[src/rtl/bus_arb_pkg.sv]
// Shared definitions for the datapath bus arbiter: state encoding, default sizing and
// a one-hot decode helper that the datapath checker also uses.
package bus_arb_pkg;

  localparam int N_REQ_DEF    = 20;
  localparam int MAX_HOLD_DEF = 4;

  typedef enum logic [1:0] {
    IDLE  = 2'd0,
    GRANT = 2'd1,
    TURN  = 2'd2
  } arb_state_t;

  // Index of the lowest set bit; 0 for an all-zero vector.
  function automatic int onehot_to_index(input logic [63:0] oh);
    int idx;
    idx = 0;
    for (int i = 63; i >= 0; i--) begin
      if (oh[i]) idx = i;
    end
    return idx;
  endfunction

endpackage

[src/rtl/bus_arbiter_rr_pick.sv]
// Round-robin picker: first set request bit searching ptr, ptr+1, ... with explicit
// wrap at N_REQ, so the request count need not be a power of two.
module rr_pick #(
  parameter int N_REQ = 20,
  parameter int IDW   = $clog2(N_REQ)
) (
  input  logic [N_REQ-1:0] req,
  input  logic [IDW-1:0]   ptr,
  output logic             found,
  output logic [IDW-1:0]   winner
);

  always_comb begin : search
    int idx;
    found  = 1'b0;
    winner = '0;
    idx    = 0;
    for (int i = 0; i < N_REQ; i++) begin
      idx = int'(ptr) + i;
      if (idx >= N_REQ) idx = idx - N_REQ;
      if (!found && req[idx]) begin
        found  = 1'b1;
        winner = IDW'(idx);
      end
    end
  end

endmodule

[src/rtl/bus_arbiter.sv]
// Tri-state bus arbiter: round-robin grant with optional bounded lock and a dead
// turnaround cycle between different owners. All grant outputs are registered.
module bus_arbiter
  import bus_arb_pkg::*;
#(
  parameter int N_REQ      = N_REQ_DEF,
  parameter int MAX_HOLD   = MAX_HOLD_DEF,
  parameter int TURNAROUND = 1,
  localparam int IDW       = $clog2(N_REQ),
  localparam int HCW       = $clog2(MAX_HOLD) + 1
) (
  input  logic             clk,
  input  logic             rst,
  input  logic [N_REQ-1:0] req,
  input  logic [N_REQ-1:0] lock,
  output logic [N_REQ-1:0] gnt_OH,
  output logic             gnt_valid,
  output logic [IDW-1:0]   gnt_id,
  output arb_state_t       dbg_state
);

  arb_state_t       state_q, state_n;
  logic [IDW-1:0]   owner_q, owner_n;
  logic [IDW-1:0]   ptr_q, ptr_n;
  logic [HCW-1:0]   hold_q, hold_n;
  logic [IDW-1:0]   owner_inc;
  logic [IDW-1:0]   pick_ptr;
  logic             keep;
  logic             found;
  logic [IDW-1:0]   winner;
  logic [N_REQ-1:0] gnt_oh_n;
  logic [IDW-1:0]   gnt_id_n;

  assign owner_inc = (owner_q == IDW'(N_REQ - 1)) ? '0 : owner_q + IDW'(1);
  assign keep      = req[owner_q] & lock[owner_q] & (hold_q < HCW'(MAX_HOLD - 1));
  // A releasing owner re-arbitrates from the slot after itself.
  assign pick_ptr  = (state_q == GRANT) ? owner_inc : ptr_q;

  rr_pick #(.N_REQ(N_REQ), .IDW(IDW)) u_pick (
    .req    (req),
    .ptr    (pick_ptr),
    .found  (found),
    .winner (winner)
  );

  always_comb begin
    state_n = state_q;
    owner_n = owner_q;
    ptr_n   = ptr_q;
    hold_n  = hold_q;
    case (state_q)
      IDLE: begin
        if (found) begin
          state_n = GRANT;
          owner_n = winner;
          hold_n  = '0;
        end
      end
      GRANT: begin
        if (keep) begin
          hold_n = hold_q + HCW'(1);
        end else begin
          ptr_n = owner_inc;
          if (!found) begin
            state_n = IDLE;
          end else if (winner == owner_q) begin
            hold_n = '0;
          end else if (TURNAROUND != 0) begin
            state_n = TURN;
          end else begin
            owner_n = winner;
            hold_n  = '0;
          end
        end
      end
      TURN: begin
        if (found) begin
          state_n = GRANT;
          owner_n = winner;
          hold_n  = '0;
        end else begin
          state_n = IDLE;
        end
      end
      default: state_n = IDLE;
    endcase
  end

  always_comb begin
    gnt_oh_n = '0;
    gnt_id_n = '0;
    if (state_n == GRANT) begin
      gnt_oh_n[owner_n] = 1'b1;
      gnt_id_n          = owner_n;
    end
  end

  always_ff @(posedge clk) begin
    if (rst) begin
      state_q   <= IDLE;
      owner_q   <= '0;
      ptr_q     <= '0;
      hold_q    <= '0;
      gnt_OH    <= '0;
      gnt_valid <= 1'b0;
      gnt_id    <= '0;
    end else begin
      state_q   <= state_n;
      owner_q   <= owner_n;
      ptr_q     <= ptr_n;
      hold_q    <= hold_n;
      gnt_OH    <= gnt_oh_n;
      gnt_valid <= |gnt_oh_n;
      gnt_id    <= gnt_id_n;
    end
  end

  assign dbg_state = state_q;

  a_onehot: assert property (@(posedge clk) disable iff (rst) $onehot0(gnt_OH));
  a_valid:  assert property (@(posedge clk) disable iff (rst) gnt_valid == (|gnt_OH));
  a_id:     assert property (@(posedge clk) disable iff (rst)
                             gnt_id == (gnt_valid ? IDW'(onehot_to_index(64'(gnt_OH))) : '0));

  generate
    if (TURNAROUND != 0) begin : g_turn_chk
      // No direct handover between two different nonzero enables.
      a_no_overlap: assert property (@(posedge clk) disable iff (rst)
                                     (gnt_valid && $past(gnt_valid)) |-> gnt_OH == $past(gnt_OH));
    end
  endgenerate

endmodule
[config.mk]
export PLATFORM = ihp-sg13g2
export DESIGN_NAME = bus_arbiter
export DESIGN_NICKNAME = d
export VERILOG_FILES = /design/src/rtl/bus_arb_pkg.sv /design/src/rtl/bus_arbiter_rr_pick.sv /design/src/rtl/bus_arbiter.sv
export SDC_FILE = /design/constraint.sdc
export NUM_CORES = 1
export LEC_CHECK = 0
export BUFFER_PORTS_ARGS = -buffer_cell sg13g2_buf_4
export CORE_MARGIN = 25
export CORE_UTILIZATION = 60
export CTS_BUF_LIST = sg13g2_buf_8
export DETAILED_ROUTE_END_ITERATION = 12
export HOLD_SLACK_MARGIN = 0.05
export PLACE_DENSITY = 0.79
export SYNTH_ARGS = -nofsm -noshare
export SYNTH_HDL_FRONTEND = slang
export SYNTH_SLANG_ARGS = --single-unit
export TNS_END_PERCENT = 100
[constraint.sdc]
create_clock -name clk -period 3.6 [get_ports clk]
set_clock_uncertainty 0.05 [all_clocks]
set_input_delay 0.72 -clock clk [delete_from_list [all_inputs] [get_ports clk]]
set_output_delay 0.72 -clock clk [all_outputs]
set_load 0.01 [all_outputs]
# ---- Yosys cells after proc, flatten, opt, wreduce, memory -nomap -nowiden
# Index checks and enable logic that the tools add are counted.
dict set report word_totals {
  reg_bits 41
  input_bits 42
}
dict set report classes {
  n_addsub 41
  n_lt_le_gt_ge 44
  eq_ne 8
  mux 142
  bitwise 4
  reduce_logical 46
}
# cell count
set ops {}
lappend ops {{< comparator 32 x 7 -> 1 bit (second input constant)} 20}
lappend ops {{2-to-1 mux 32 bit} 20}
lappend ops {{greater-or-equal comparator 32 x 6 -> 1 bit (second input constant)} 19}
lappend ops {{subtractor 32 x 6 -> 32 bit (second input constant)} 19}
lappend ops {{2-to-1 mux 5 bit} 24}
lappend ops {{binary-select mux 1 bit (select 5 bit)} 22}
lappend ops {{2-to-1 mux 1 bit} 64}
lappend ops {{adder 5 x 4 -> 6 bit (second input constant)} 8}
lappend ops {{adder 5 x 3 -> 6 bit (second input constant)} 4}
lappend ops {{adder 5 x 5 -> 6 bit (second input constant)} 4}
lappend ops {{logical AND 1 bit} 20}
lappend ops {{2-to-1 mux 20 bit} 1}
lappend ops {{OR reduction 20 bit} 1}
lappend ops {{logical NOT 1 bit} 19}
lappend ops {{adder 5 x 2 -> 6 bit (second input constant)} 2}
lappend ops {{< comparator 5 x 6 -> 1 bit (second input constant)} 2}
lappend ops {{2-to-1 mux 3 bit} 4}
lappend ops {{2-to-1 mux 2 bit} 4}
lappend ops {{adder 5 x 1 -> 6 bit (second input constant)} 1}
lappend ops {{one-hot mux 2 bit (3 select lines)} 1}
lappend ops {{one-hot mux 3 bit (2 select lines)} 1}
lappend ops {{subtractor 5 x 5 -> 6 bit (second input constant)} 1}
lappend ops {{adder 5 x 1 -> 5 bit (second input constant)} 1}
lappend ops {{demux 1 bit (select 5 bit)} 1}
lappend ops {{other kinds (18)} 22}

# ---- Logic depth before layout (Yosys ltp)
# Gate-level depths: netlist (run 1).
dict set report depth {
  word_depth 74
  depth_mapped 26
  mapped_depth_nobuf 15
}

# ---- Hierarchy
# A second synthesis (run 1) with hierarchy kept.
dict set report unflattened {
  cells_unflattened 1067
  hier_area_um2 12971.5
}
# module instances cells_each area_each_um2 seq_area_each_um2
set modules_own_cells {}
lappend modules_own_cells {rr_pick 1 833 9096.0 0.0}
lappend modules_own_cells {bus_arbiter 1 234 3875.5 1959.6}

# ---- Worst setup path before layout (run 1)
# OpenSTA, ideal clock, no wires.
dict set report synth_path {
  kind {input to register}
  startpoint {input req[10]}
  endpoint {register gnt_OH[0]}
  arrival_time_ns 3.002
  required_time_ns 3.425
  setup_slack_ns 0.423
  stages 22
  path_buffers 7
  cell_sequence {buf_1 > nand2_1 > a21oi_1 > nor4_1 > or3_1 > buf_1 > o21ai_1 > nor4_1 > a21o_1 > buf_2 > and4_1 > buf_8 > and3_2 > buf_8 > a221oi_1 > and4_1 > xnor2_1 > nor3_2 > nand4_1 > buf_4 > buf_8 > a21oi_1}
}
dict set report synth_via {
  elab_chain_len 68
  elab_cells_between_ends 158
  cone_classes {order compare (2); eq/ne (2); mux (113); bitwise (2); reduce/logical (39)}
}
# item line_no
set synth_rtl {}
lappend synth_rtl {{start: declaration} bus_arbiter.sv:14} ;# input logic [N_REQ-1:0] req,
lappend synth_rtl {{binary-select mux 1 bit (select 5 bit)} bus_arbiter_rr_pick.sv:21} ;# if (!found && req[idx]) begin
lappend synth_rtl {{2-to-1 mux 1 bit (implied by the code) (2 in a row)} bus_arbiter_rr_pick.sv:21}
lappend synth_rtl {{2-to-1 mux 1 bit} bus_arbiter_rr_pick.sv:21}
lappend synth_rtl {{logical NOT 1 bit} bus_arbiter_rr_pick.sv:21}
lappend synth_rtl {{logical AND 1 bit} bus_arbiter_rr_pick.sv:21}
lappend synth_rtl {{2-to-1 mux 1 bit} bus_arbiter_rr_pick.sv:21}
lappend synth_rtl {{logical NOT 1 bit} bus_arbiter_rr_pick.sv:21}
lappend synth_rtl {{logical AND 1 bit} bus_arbiter_rr_pick.sv:21}
lappend synth_rtl {{[51 not listed]} -}
lappend synth_rtl {{2-to-1 mux 5 bit / 2-to-1 mux 1 bit (equally long branches)} bus_arbiter_rr_pick.sv:21}
lappend synth_rtl {{2-to-1 mux 5 bit / equality test 5 bit (equally long branches)} {bus_arbiter.sv:53, bus_arbiter.sv:77, bus_arbiter.sv:66}}
lappend synth_rtl {{2-to-1 mux 5 bit / 2-to-1 mux 2 bit (equally long branches)} -}
lappend synth_rtl {{< comparator 5 x 6 -> 1 bit (implied by the code) (tied with other cells)} bus_arbiter.sv:93} ;# gnt_oh_n[owner_n] = 1'b1;
lappend synth_rtl {{logical AND 1 bit (implied by the code) / 2-to-1 mux 2 bit (equally long branches)} {bus_arbiter.sv:93, bus_arbiter.sv:60}}
lappend synth_rtl {{2-to-1 mux 1 bit (implied by the code) / one-hot mux 2 bit (3 select lines) (equally long branches)} {bus_arbiter.sv:93, bus_arbiter.sv:51}}
lappend synth_rtl {{demux 1 bit (select 5 bit) / equality test 2 x 1 -> 1 bit (equally long branches)} {bus_arbiter.sv:93, bus_arbiter.sv:92}}
lappend synth_rtl {{2-to-1 mux 20 bit (*)} bus_arbiter.sv:92} ;# if (state_n == GRANT) begin
lappend synth_rtl {{end signal: assignment} bus_arbiter.sv:112} ;# gnt_OH <= gnt_oh_n;
lappend synth_rtl {{end: declaration} bus_arbiter.sv:16} ;# output logic [N_REQ-1:0] gnt_OH,
# Mark *: on every way between the ends. The rest lies on a longest branch, timed or not. The select of a mux whose other input is x is not followed.
# A chain may end at the register's enable or synchronous reset.

==> results of run 1 <==
timing repair:
| action | CTS | global route |
|---|---|---|
| endpoints found under the hold margin | 0 | 0 |
| pin swaps | 7 | 53 |
| resized for setup | 2 | 85 |
| gates cloned | 0 | 0 |
| setup buffers | 9 | 80 |
| setup endpoints to repair | 29 | 31 |
layer usage:
| metal | up-vias | wire length, um | share of wire, % | global-route usage, % |
|---|---|---|---|---|
| Metal5 | - | 725 | 1.5 | 0.124 |
| Metal4 | 95 | 8210 | 17 | 1.76 |
| Metal3 | 1236 | 21200 | 43 | 21.8 |
| Metal2 | 5298 | 19300 | 39 | 32.7 |
| Metal1 | 5247 | - | - | - |
cell usage after synthesis, types with 18 or more instances:
cell type	count	area share (%)
nand2b_1	29	1.7
nand3b_1	18	1.5
nand3_1	67	3.9
buf_2	51	2.9
buf_4	32	3.0
buf_8	25	3.7
dfrbpq_1	39	12
mux2_1	64	7.4
and2_1	41	2.4
nand2_1	125	5.8
a21o_1	40	3.2
a22oi_1	31	2.1
nor3_1	46	2.7
buf_1	59	2.7
o21ai_1	108	6.2
nor2_1	83	3.8
xnor2_1	19	1.8
mux4_1	28	6.8
a21oi_1	90	5.2
nand4_1	27	1.9
a221oi_1	67	6.2
nor4_1	24	1.7
and4_1	20	1.8
inv_1	33	1.1
final timing paths:
kind / start / endpoint
worst min-delay path: ptr_q[4] / ptr_q[4]
worst max register to register: gnt_valid / gnt_OH[14]
worst max-delay path: gnt_valid / gnt_OH[14]
worst min register to register: ptr_q[4] / ptr_q[4]
per-stage QoR:
stage               setup TNS (ps)  instance area [um^2]  utilization, %  hold WS, ps
floorplan                        0                 16000               -          315
global placement             -2460                 17200            67.0          284
detailed placement           -2550                 17200            67.0          294
CTS                              0                 17500            68.2          302
global route                  -736                 18400            72.0          322
finish                           0                 18400            72.0          308
layout make-up:
class / instances / area, um^2 / share of cell area [%]
inverters: 34 / 187 / 1.01
clock inverters: 1 / 5.44 / 0.0295
clock buffers: 9 / 212 / 1.15
tie cells: 39 / 283 / 1.53
flip-flops and latches: 39 / 1910 / 10.4
repair buffers: 414 / 4120 / 22.3
multi-input cells: 1026 / 11700 / 63.6
flip-flops by register name, summed over array words and instances, names as in the netlist:
register   count
dbg_state      1
owner_q        5
hold_q         2
gnt_valid      1
gnt_id         5
gnt_OH        20
ptr_q          5
cell usage in the layout, fill, tap and decap left out, types with 28 or more instances in the layout:
| cell type | instances |
|---|---|
| buf_1 | 239 |
| nand2_1 | 122 |
| o21ai_1 | 108 |
| buf_4 | 91 |
| a21oi_1 | 89 |
| nor2_1 | 81 |
| nand3_1 | 67 |
| a221oi_1 | 67 |
| buf_2 | 65 |
| mux2_1 | 61 |
| nor3_1 | 43 |
| and2_1 | 41 |
| tiehi | 39 |
| a21o_1 | 37 |
| dfrbpq_1 | 37 |
| inv_1 | 34 |
| a22oi_1 | 31 |
| mux4_1 | 28 |
cell families after synthesis:
logic type	Yosys count	synth area share, %
AOI/OAI and AO/OA	351	24.4
xor gates and xnor gates	20	1.85
buffers and inverters	203	14.1
DFF	39	12.1
muxes	92	14.2
other	1	0.0461
and+or+nand+nor	563	33.3
worst min-delay path, delay by kind of cell, from the launching register on:
| family | cells | cell delay, ps |
|---|---|---|
| flip-flops | 1 | 210 |
| AND/OR/NAND/NOR | 1 | 30 |
| AO/OA/AOI/OAI | 1 | 80 |
==> results.md, run 1 <==
- Initial antenna violation count: 0
- Post-synthesis sequential area ratio: between 10 and 15%
- 1st-pass router iterations: 5
- Clk slew on worst S/H paths: about 30 ps
- Clock sink count: 39
- Outcome: complete, no violations
- Total CTS buffers: 9
- Critical Path Stages: 22
- CTS root buffer: buf_8
- N_diodes: 0
- Layout Nets: approximately 1600
- Per-cell routed wire length: roughly 32 um
- Final hold viol count: 0
- GRT Total Usage: between 10% and 20%
- Hold Path Depth: 2
- FF-to-FF path depth: 22
- Top delay family on crit path: compound AO/OA/AOI/OAI gates
- Share of layout cells above drive strength 1: 16.1%
- Ports: 70
- Setup ws final: approximately 52 ps
- Final min period: around 3500 ps
- Filler cell count: around 1300
- Synth Instances: about 1300
- Largest net degree at the start of global routing: 9
- Critical Path RT: between 3000 and 4000 ps
- First-pass GRT wire length: 72300 um
- Vias: 11900
- Tap Count: 0
- Antenna viol nets, final: 0
- Slew HR: between 80% and 90%
- Fmax: 0.282 GHz
- Worst skew pair latency: ~170 ps
- Layout area overhead: 17.3%
- Synth Flop Type: dfrbpq_1
- # DRC: 0
- Yosys warns: 1
- # H-tree levels: 3
- Die ar.: between 0.04 and 0.05 mm^2
- Worst Hold Class: flip-flop to flip-flop
- Cell Chain, Critical Path: buf_2, nand2b_2, buf_4, buf_1, a221oi_1, xnor2_1, a221oi_1, buf_2, mux2_1, a221oi_1, buf_2, and4_2, nand3_1, buf_1, o21ai_1, or4_1, buf_1, o21ai_1, a221oi_1, buf_2, nand3_1, a21oi_1
- Vias in the first global route: ~10000
- Actual slew at the worst max-slew pin: around 430 ps
- Max-fanout violation count: 0
- DR iter-0 viols: 1596
- Highest fanout seen on the critical path: 8
- GPL Wtd Cong: about 0.67
- IO Port Bufs: 69
- Final Non-Filler Cells: 1562
- Buf/Inv on CP: 8
- Startpoint types: flip-flop
- Setup Slack @ Placement: -158 ps
- Final setup viols: 0
- Core area: between 0.02 and 0.03 mm^2
- Worst setup EP type: flip-flop
- Max clock buf depth: 2
- Inst Count DP: ~1500
- Die height: 212 um
- Gr ovfl total: 0
- Cell Rows: 42
- Mapped cell area: around 0.016 mm^2
- Hold_buf cts: 0
- Initial Util: about three fifths
- Setup slack, reg-to-reg: 50 ps
- Die width: about 210 um
- Vias per cell: ~7.6
- Post-DP HPWL: around 40000 um
- Max cap viols: 0
- Critical Path Max Stage Delay: 240 ps
- Worst Path Arrival: roughly 3500 ps
- Final period util: a little over nine tenths
- Slew Viols, Final: 0
- WS Path Type: flip-flop to flip-flop
- FF+latch count, synth: 39
- CTS tree: done
- Drt total wl: between 40000 and 50000 um
- Slowest CP cell: a221oi_1
- Synth cell types: a little over 40
- Average size of a mapped cell: roughly 12 um^2
Power of run 1 is not shown: default switching activity piles up to over one toggle a cycle in this logic, so the estimate is an artifact.
==> run 2, diff against run 1 <==
- RECOVER_POWER: default -> 50
==> run 2 against run 1 <==
Effect of this change: worst hold slack lost 5.4 ps; final cell count did not move; wire length increased by 0.15%; die area is the same; non-clock buffer count is the same; setup slack better by 37 ps; critical path depth rose by 1.
==> results.md, run 2 (same netlist as run 1, synthesis figures left out) <==
- Outcome: complete, no violations
- Register area: roughly 0.0019 mm^2
- IO Port Bufs: a little under 70
- WHS: between 300 and 400 ps
- Hold Path Depth: 2
- Tap Count: 0
- Hold Path End: ptr_q[4]
- DR iter-0 viols: 1511
- # H-tree levels: 3
- Total CTS buffers: 9
- Fmax: ~0.28 GHz
- Die width: about 210 um
- Vias in the first global route: slightly above 10000
- Drt total wl: 49500 um
- FF-to-FF path depth: 23
- Max cap viols: 0
- Layout area overhead: 16.2%
- Startpoint types: flip-flop
- Die ar.: ~0.045 mm^2
- # DRC: 0
- 1st-pass router iterations: 5
- Ports: 70
- Setup slack, reg-to-reg: a little under 90 ps
- Per-cell routed wire length: around 32 um
- Critical Path RT: 3590 ps
- Worst reg2reg endpoint: gnt_OH[14]
- WS Path Type: flip-flop to flip-flop
- Most frequent cells in the layout: buf_1 (261), nand2_1 (122), o21ai_1 (108)
- Die height: 212 um
- Filler cell count: about 1300
- Gr ovfl total: 0
- Commonest non-fill, non-tap cell in the layout: buf_1
- WL Metal3: around 22000 um
- Worst setup EP type: flip-flop
- Actual slew at the worst max-slew pin: approximately 450 ps
- Antenna viol nets, final: 0
- Worst Path Arrival: 3510 ps
- Worst skew pair latency: approximately 180 ps
- Vias: 11900
- Final hold viol count: 0
- CTS tree: done
- Worst r2r src: gnt_valid
- Final min period: around 3500 ps
- N_diodes: 0
- Multi-input gate area: between 0.01 and 0.015 mm^2
- GPL Wtd Cong: roughly 0.67
- Clock sink count: 39
- Layout Nets: 1605
- Worst Hold Class: flip-flop to flip-flop
- Vias per cell: 7.59
- WL Metal2: 19600 um
- Clk slew on worst S/H paths: about 30 ps
- Core area: between 0.02 and 0.03 mm^2
- GRT Total Usage: between 10% and 20%
- Max-fanout violation count: 0
- Initial Util: 61.4%
- Hold_sp: ptr_q[4]
- Hold_buf cts: 0
- Cell Rows: 42
- Largest register FFs: 20
- Post-DP HPWL: roughly 40000 um
- Final period util: 97.5%
- Highest fanout seen on the critical path: 8
- Largest net degree at the start of global routing: 9
- CTS root buffer: buf_8
- Share of layout cells above drive strength 1: about 14%
- Slew Viols, Final: 0
- Max clock buf depth: 2
- Most flops, register: gnt_OH
- Slew HR: ~82%
- Final setup viols: 0
- Metal4 wire length: 7810 um
- Initial antenna violation count: 0
- First-pass GRT wire length: 72300 um
## run 2: cell count changes in the layout (fill, tap and decap cells not counted)
cell	delta
buf_1	+22
dlygate4sd2_1	+3
buf_4	-25
## run 2: critical path, cell delays in order (launching register included)
cell,delay (ps)
dfrbpq_1,190
buf_2,120
nand2b_2,120
buf_4,130
buf_1,80
a221oi_1,240
xnor2_1,130
a221oi_1,160
buf_2,140
mux2_1,180
a221oi_1,220
buf_2,140
buf_2,110
nand4_1,160
buf_1,110
or4_1,180
o21ai_1,70
or4_1,170
buf_1,90
o21ai_1,70
a221oi_1,170
buf_2,160
nand3_1,90
a21oi_1,90
## run 2: repair_timing
action	CTS	global route
gates resized for setup	2	85
pin swaps	7	53
setup endpoints to repair	29	31
setup buffers	9	80
## run 2: worst max-delay path by stage
stage                           from    endpoint  cells after the start
after floorplan              req[10]   gnt_OH[0]                     22
after global placement     gnt_valid   gnt_OH[2]                     22
after detailed placement  owner_q[0]   gnt_id[4]                     19
after CTS                 owner_q[0]   gnt_id[4]                     21
after global routing       gnt_valid  gnt_OH[12]                     22
final                      gnt_valid  gnt_OH[14]                     23
## run 2: layout make-up
cell class                      instances  share of cell area (%)
Multi-Input combinational cell       1026                    64.1
Timing Repair Buffer                  414                    21.6
Sequential cell                        39                    10.5
Tie cell                               39                    1.55
Clock buffer                            9                    1.16
Inverter                               34                    1.02
Clock inverter                          1                  0.0298
## run 2: stage by stage
step / area, um^2 / utilization [%] / cells / setup WS [ps] / TNS, ps
after floorplan: 16000 / - / 1307 / 423 / 0
after global placement: 17200 / 67.0 / 1463 / -130 / -2460
after detailed placement: 17200 / 67.0 / 1463 / -158 / -2550
after CTS: 17500 / 68.2 / 1482 / 5.17 / 0
after global routing: 18300 / 71.4 / 1562 / -91.2 / -736
final: 18300 / 71.4 / 1562 / 88.4 / 0
## run 2: layer usage
layer	up-vias	GRT usage [%]	share of wire, %
Metal1	5245	-	-
Metal2	5376	32.7	40
Metal3	1178	21.8	44
Metal4	61	1.76	16
Metal5	-	0.124	1.0
Power of run 2 is left out for the same reason.
==> run 3, diff against run 2 <==
--- a/config.mk
+++ b/config.mk
@@ -10,4 +10,5 @@
 export CORE_UTILIZATION = 60
 export CTS_BUF_LIST = sg13g2_buf_8
+export CTS_CLUSTER_SIZE = 8
 export DETAILED_ROUTE_END_ITERATION = 12
 export HOLD_SLACK_MARGIN = 0.05
--- a/constraint.sdc
+++ b/constraint.sdc
@@ -3,3 +3,3 @@
 set_input_delay 0.72 -clock clk [delete_from_list [all_inputs] [get_ports clk]]
 set_output_delay 0.72 -clock clk [all_outputs]
-set_load 0.01 [all_outputs]
+set_load 0.1 [all_outputs]
==> run 3 against run 2 <==
Effect of this change: final cell count is the same; cell area shrank 0.25%; setup slack lost 24 ps; worst hold slack gained 4.2 ps; via count shrank 0.16%; critical path type unchanged.
==> results.md, run 3 (same netlist as run 1, synthesis figures left out) <==
- Outcome: complete, no violations
- Largest net degree at the start of global routing: 9
- Final hold viol count: 0
- Filler cell count: between 1000 and 1500
- Hold Path End: ptr_q[4]
- WL Metal3: between 20000 and 25000 um
- Worst r2r src: gnt_valid
- Cell Rows: 42
- # H-tree levels: 3
- Worst reg2reg endpoint: gnt_OH[14]
- Slew HR: 81.8%
- Critical Path RT: ~3600 ps
- Gr ovfl total: 0
- Fmax: about 0.28 GHz
- Antenna viol nets, final: 0
- Worst setup EP type: flip-flop
- WS Path Type: flip-flop to flip-flop
- # DRC: 0
- Ports: 70
- Vias: between 10000 and 15000
- First-pass GRT wire length: slightly above 70000 um
- Clk slew on worst S/H paths: roughly 30 ps
- Share of layout cells above drive strength 1: 14.2%
- Vias in the first global route: 10400
- Die height: 212 um
- Final setup viols: 0
- Worst skew pair latency: 180 ps
- Total CTS buffers: 9
- Final Non-Filler Cells: around 1600
- GPL Wtd Cong: around 0.67
- Final period util: between 90% and 100%
- Core area: ~0.026 mm^2
- Max clock buf depth: 2
- Initial Util: a little over 60%
- Die ar.: roughly 0.045 mm^2
- Actual slew at the worst max-slew pin: 455 ps
- CTS tree: done
- Layout Nets: 1605
- Hold Path Depth: 2
- N_diodes: 0
- Setup slack, reg-to-reg: 60 ps
- Max cap viols: 0
- Initial antenna violation count: 0
- Die width: ~210 um
- Worst Hold Class: flip-flop to flip-flop
- GRT Total Usage: around 14%
- Highest fanout seen on the critical path: 8
- IO Port Bufs: between 60 and 70
- Post-DP HPWL: 40000 um
- Startpoint types: flip-flop
- Layout area overhead: 16.0%
- CTS root buffer: buf_8
- Final min period: ~3500 ps
- Commonest non-fill, non-tap cell in the layout: buf_1
- 1st-pass router iterations: 5
- Vias per cell: between 7 and 8
- Max-fanout violation count: 0
- Clock sink count: 39
- Largest register FFs: 20
- DR iter-0 viols: 1628
- Most frequent cells in the layout: buf_1 (268), nand2_1 (122), o21ai_1 (108)
- Inst Count DP: roughly 1500
- Per-cell routed wire length: 31.7 um
- Metal4 wire length: around 8000 um
- Tap Count: 0
- Slew Viols, Final: 0
- FF-to-FF path depth: 23
- Worst Path Arrival: about 3500 ps
- WL Metal2: about 20000 um
- Drt total wl: 49500 um
- Most flops, register: gnt_OH
- Hold_sp: ptr_q[4]
## run 3: changes by cell type in the layout (fill, tap and decap cells not counted)
cell,before,now
buf_4,66,63
buf_2,65,64
dlygate4sd2_1,3,0
buf_1,261,268
## run 3: worst max-delay path, cell delays in order (launching register included)
cell	delay (ps)
dfrbpq_1	190
buf_2	120
nand2b_2	120
buf_4	130
buf_1	80
a221oi_1	240
xnor2_1	130
a221oi_1	160
buf_2	150
mux2_1	180
a221oi_1	230
buf_2	140
buf_2	110
nand4_1	170
buf_1	120
or4_1	180
o21ai_1	70
or4_1	170
buf_1	90
o21ai_1	70
a221oi_1	170
buf_2	160
nand3_1	90
a21oi_1	90
## run 3: per-layer routing
metal | vias to the layer above | track usage, % | part of all wire [%]
Metal3 | 1201 | 21.8 | 43
Metal2 | 5328 | 32.7 | 39
Metal1 | 5246 | - | -
Metal5 | - | 0.124 | 1.1
Metal4 | 66 | 1.76 | 16
## run 3: metrics by stage
stage	hold slack, ps	worst slack [ps]	util, %	TNS [ps]	instance area (um^2)
after floorplan	315	191	-	0	16000
after global placement	284	-130	67.0	-2460	17200
after detailed placement	294	-158	67.0	-2550	17200
after CTS	302	5.17	68.2	0	17500
after global routing	322	-86.0	71.2	-573	18200
final	307	64.0	71.2	0	18200
## run 3: area by class of cell
type	count	area (um^2)	share of cell area [%]
inverters	34	187	1.02
clock inverters	1	5.44	0.0298
repair buffers	414	3910	21.4
multi-input cells	1026	11700	64.3
clock buffers	9	212	1.16
flip-flops and latches	39	1910	10.5
tie cells	39	283	1.55
## run 3: worst max-delay path by stage
stage / start / end / slack, ps
after floorplan: gnt_valid / gnt_OH[0] / 190
after global placement: gnt_valid / gnt_OH[2] / -130
after detailed placement: owner_q[0] / gnt_id[4] / -160
after CTS: owner_q[0] / gnt_id[4] / 5
after global routing: owner_q[2] / gnt_OH[12] / -90
final: gnt_valid / gnt_OH[14] / 60
## run 3: repair_timing
action / CTS / global route
hold buffers: 0 / 0
setup buffers: 9 / 80
setup endpoints to repair: 29 / 31
resized for setup: 2 / 85
pin swaps: 7 / 53
endpoints found under the hold margin: 0 / 0
Power of run 3 is left out for the same reason.
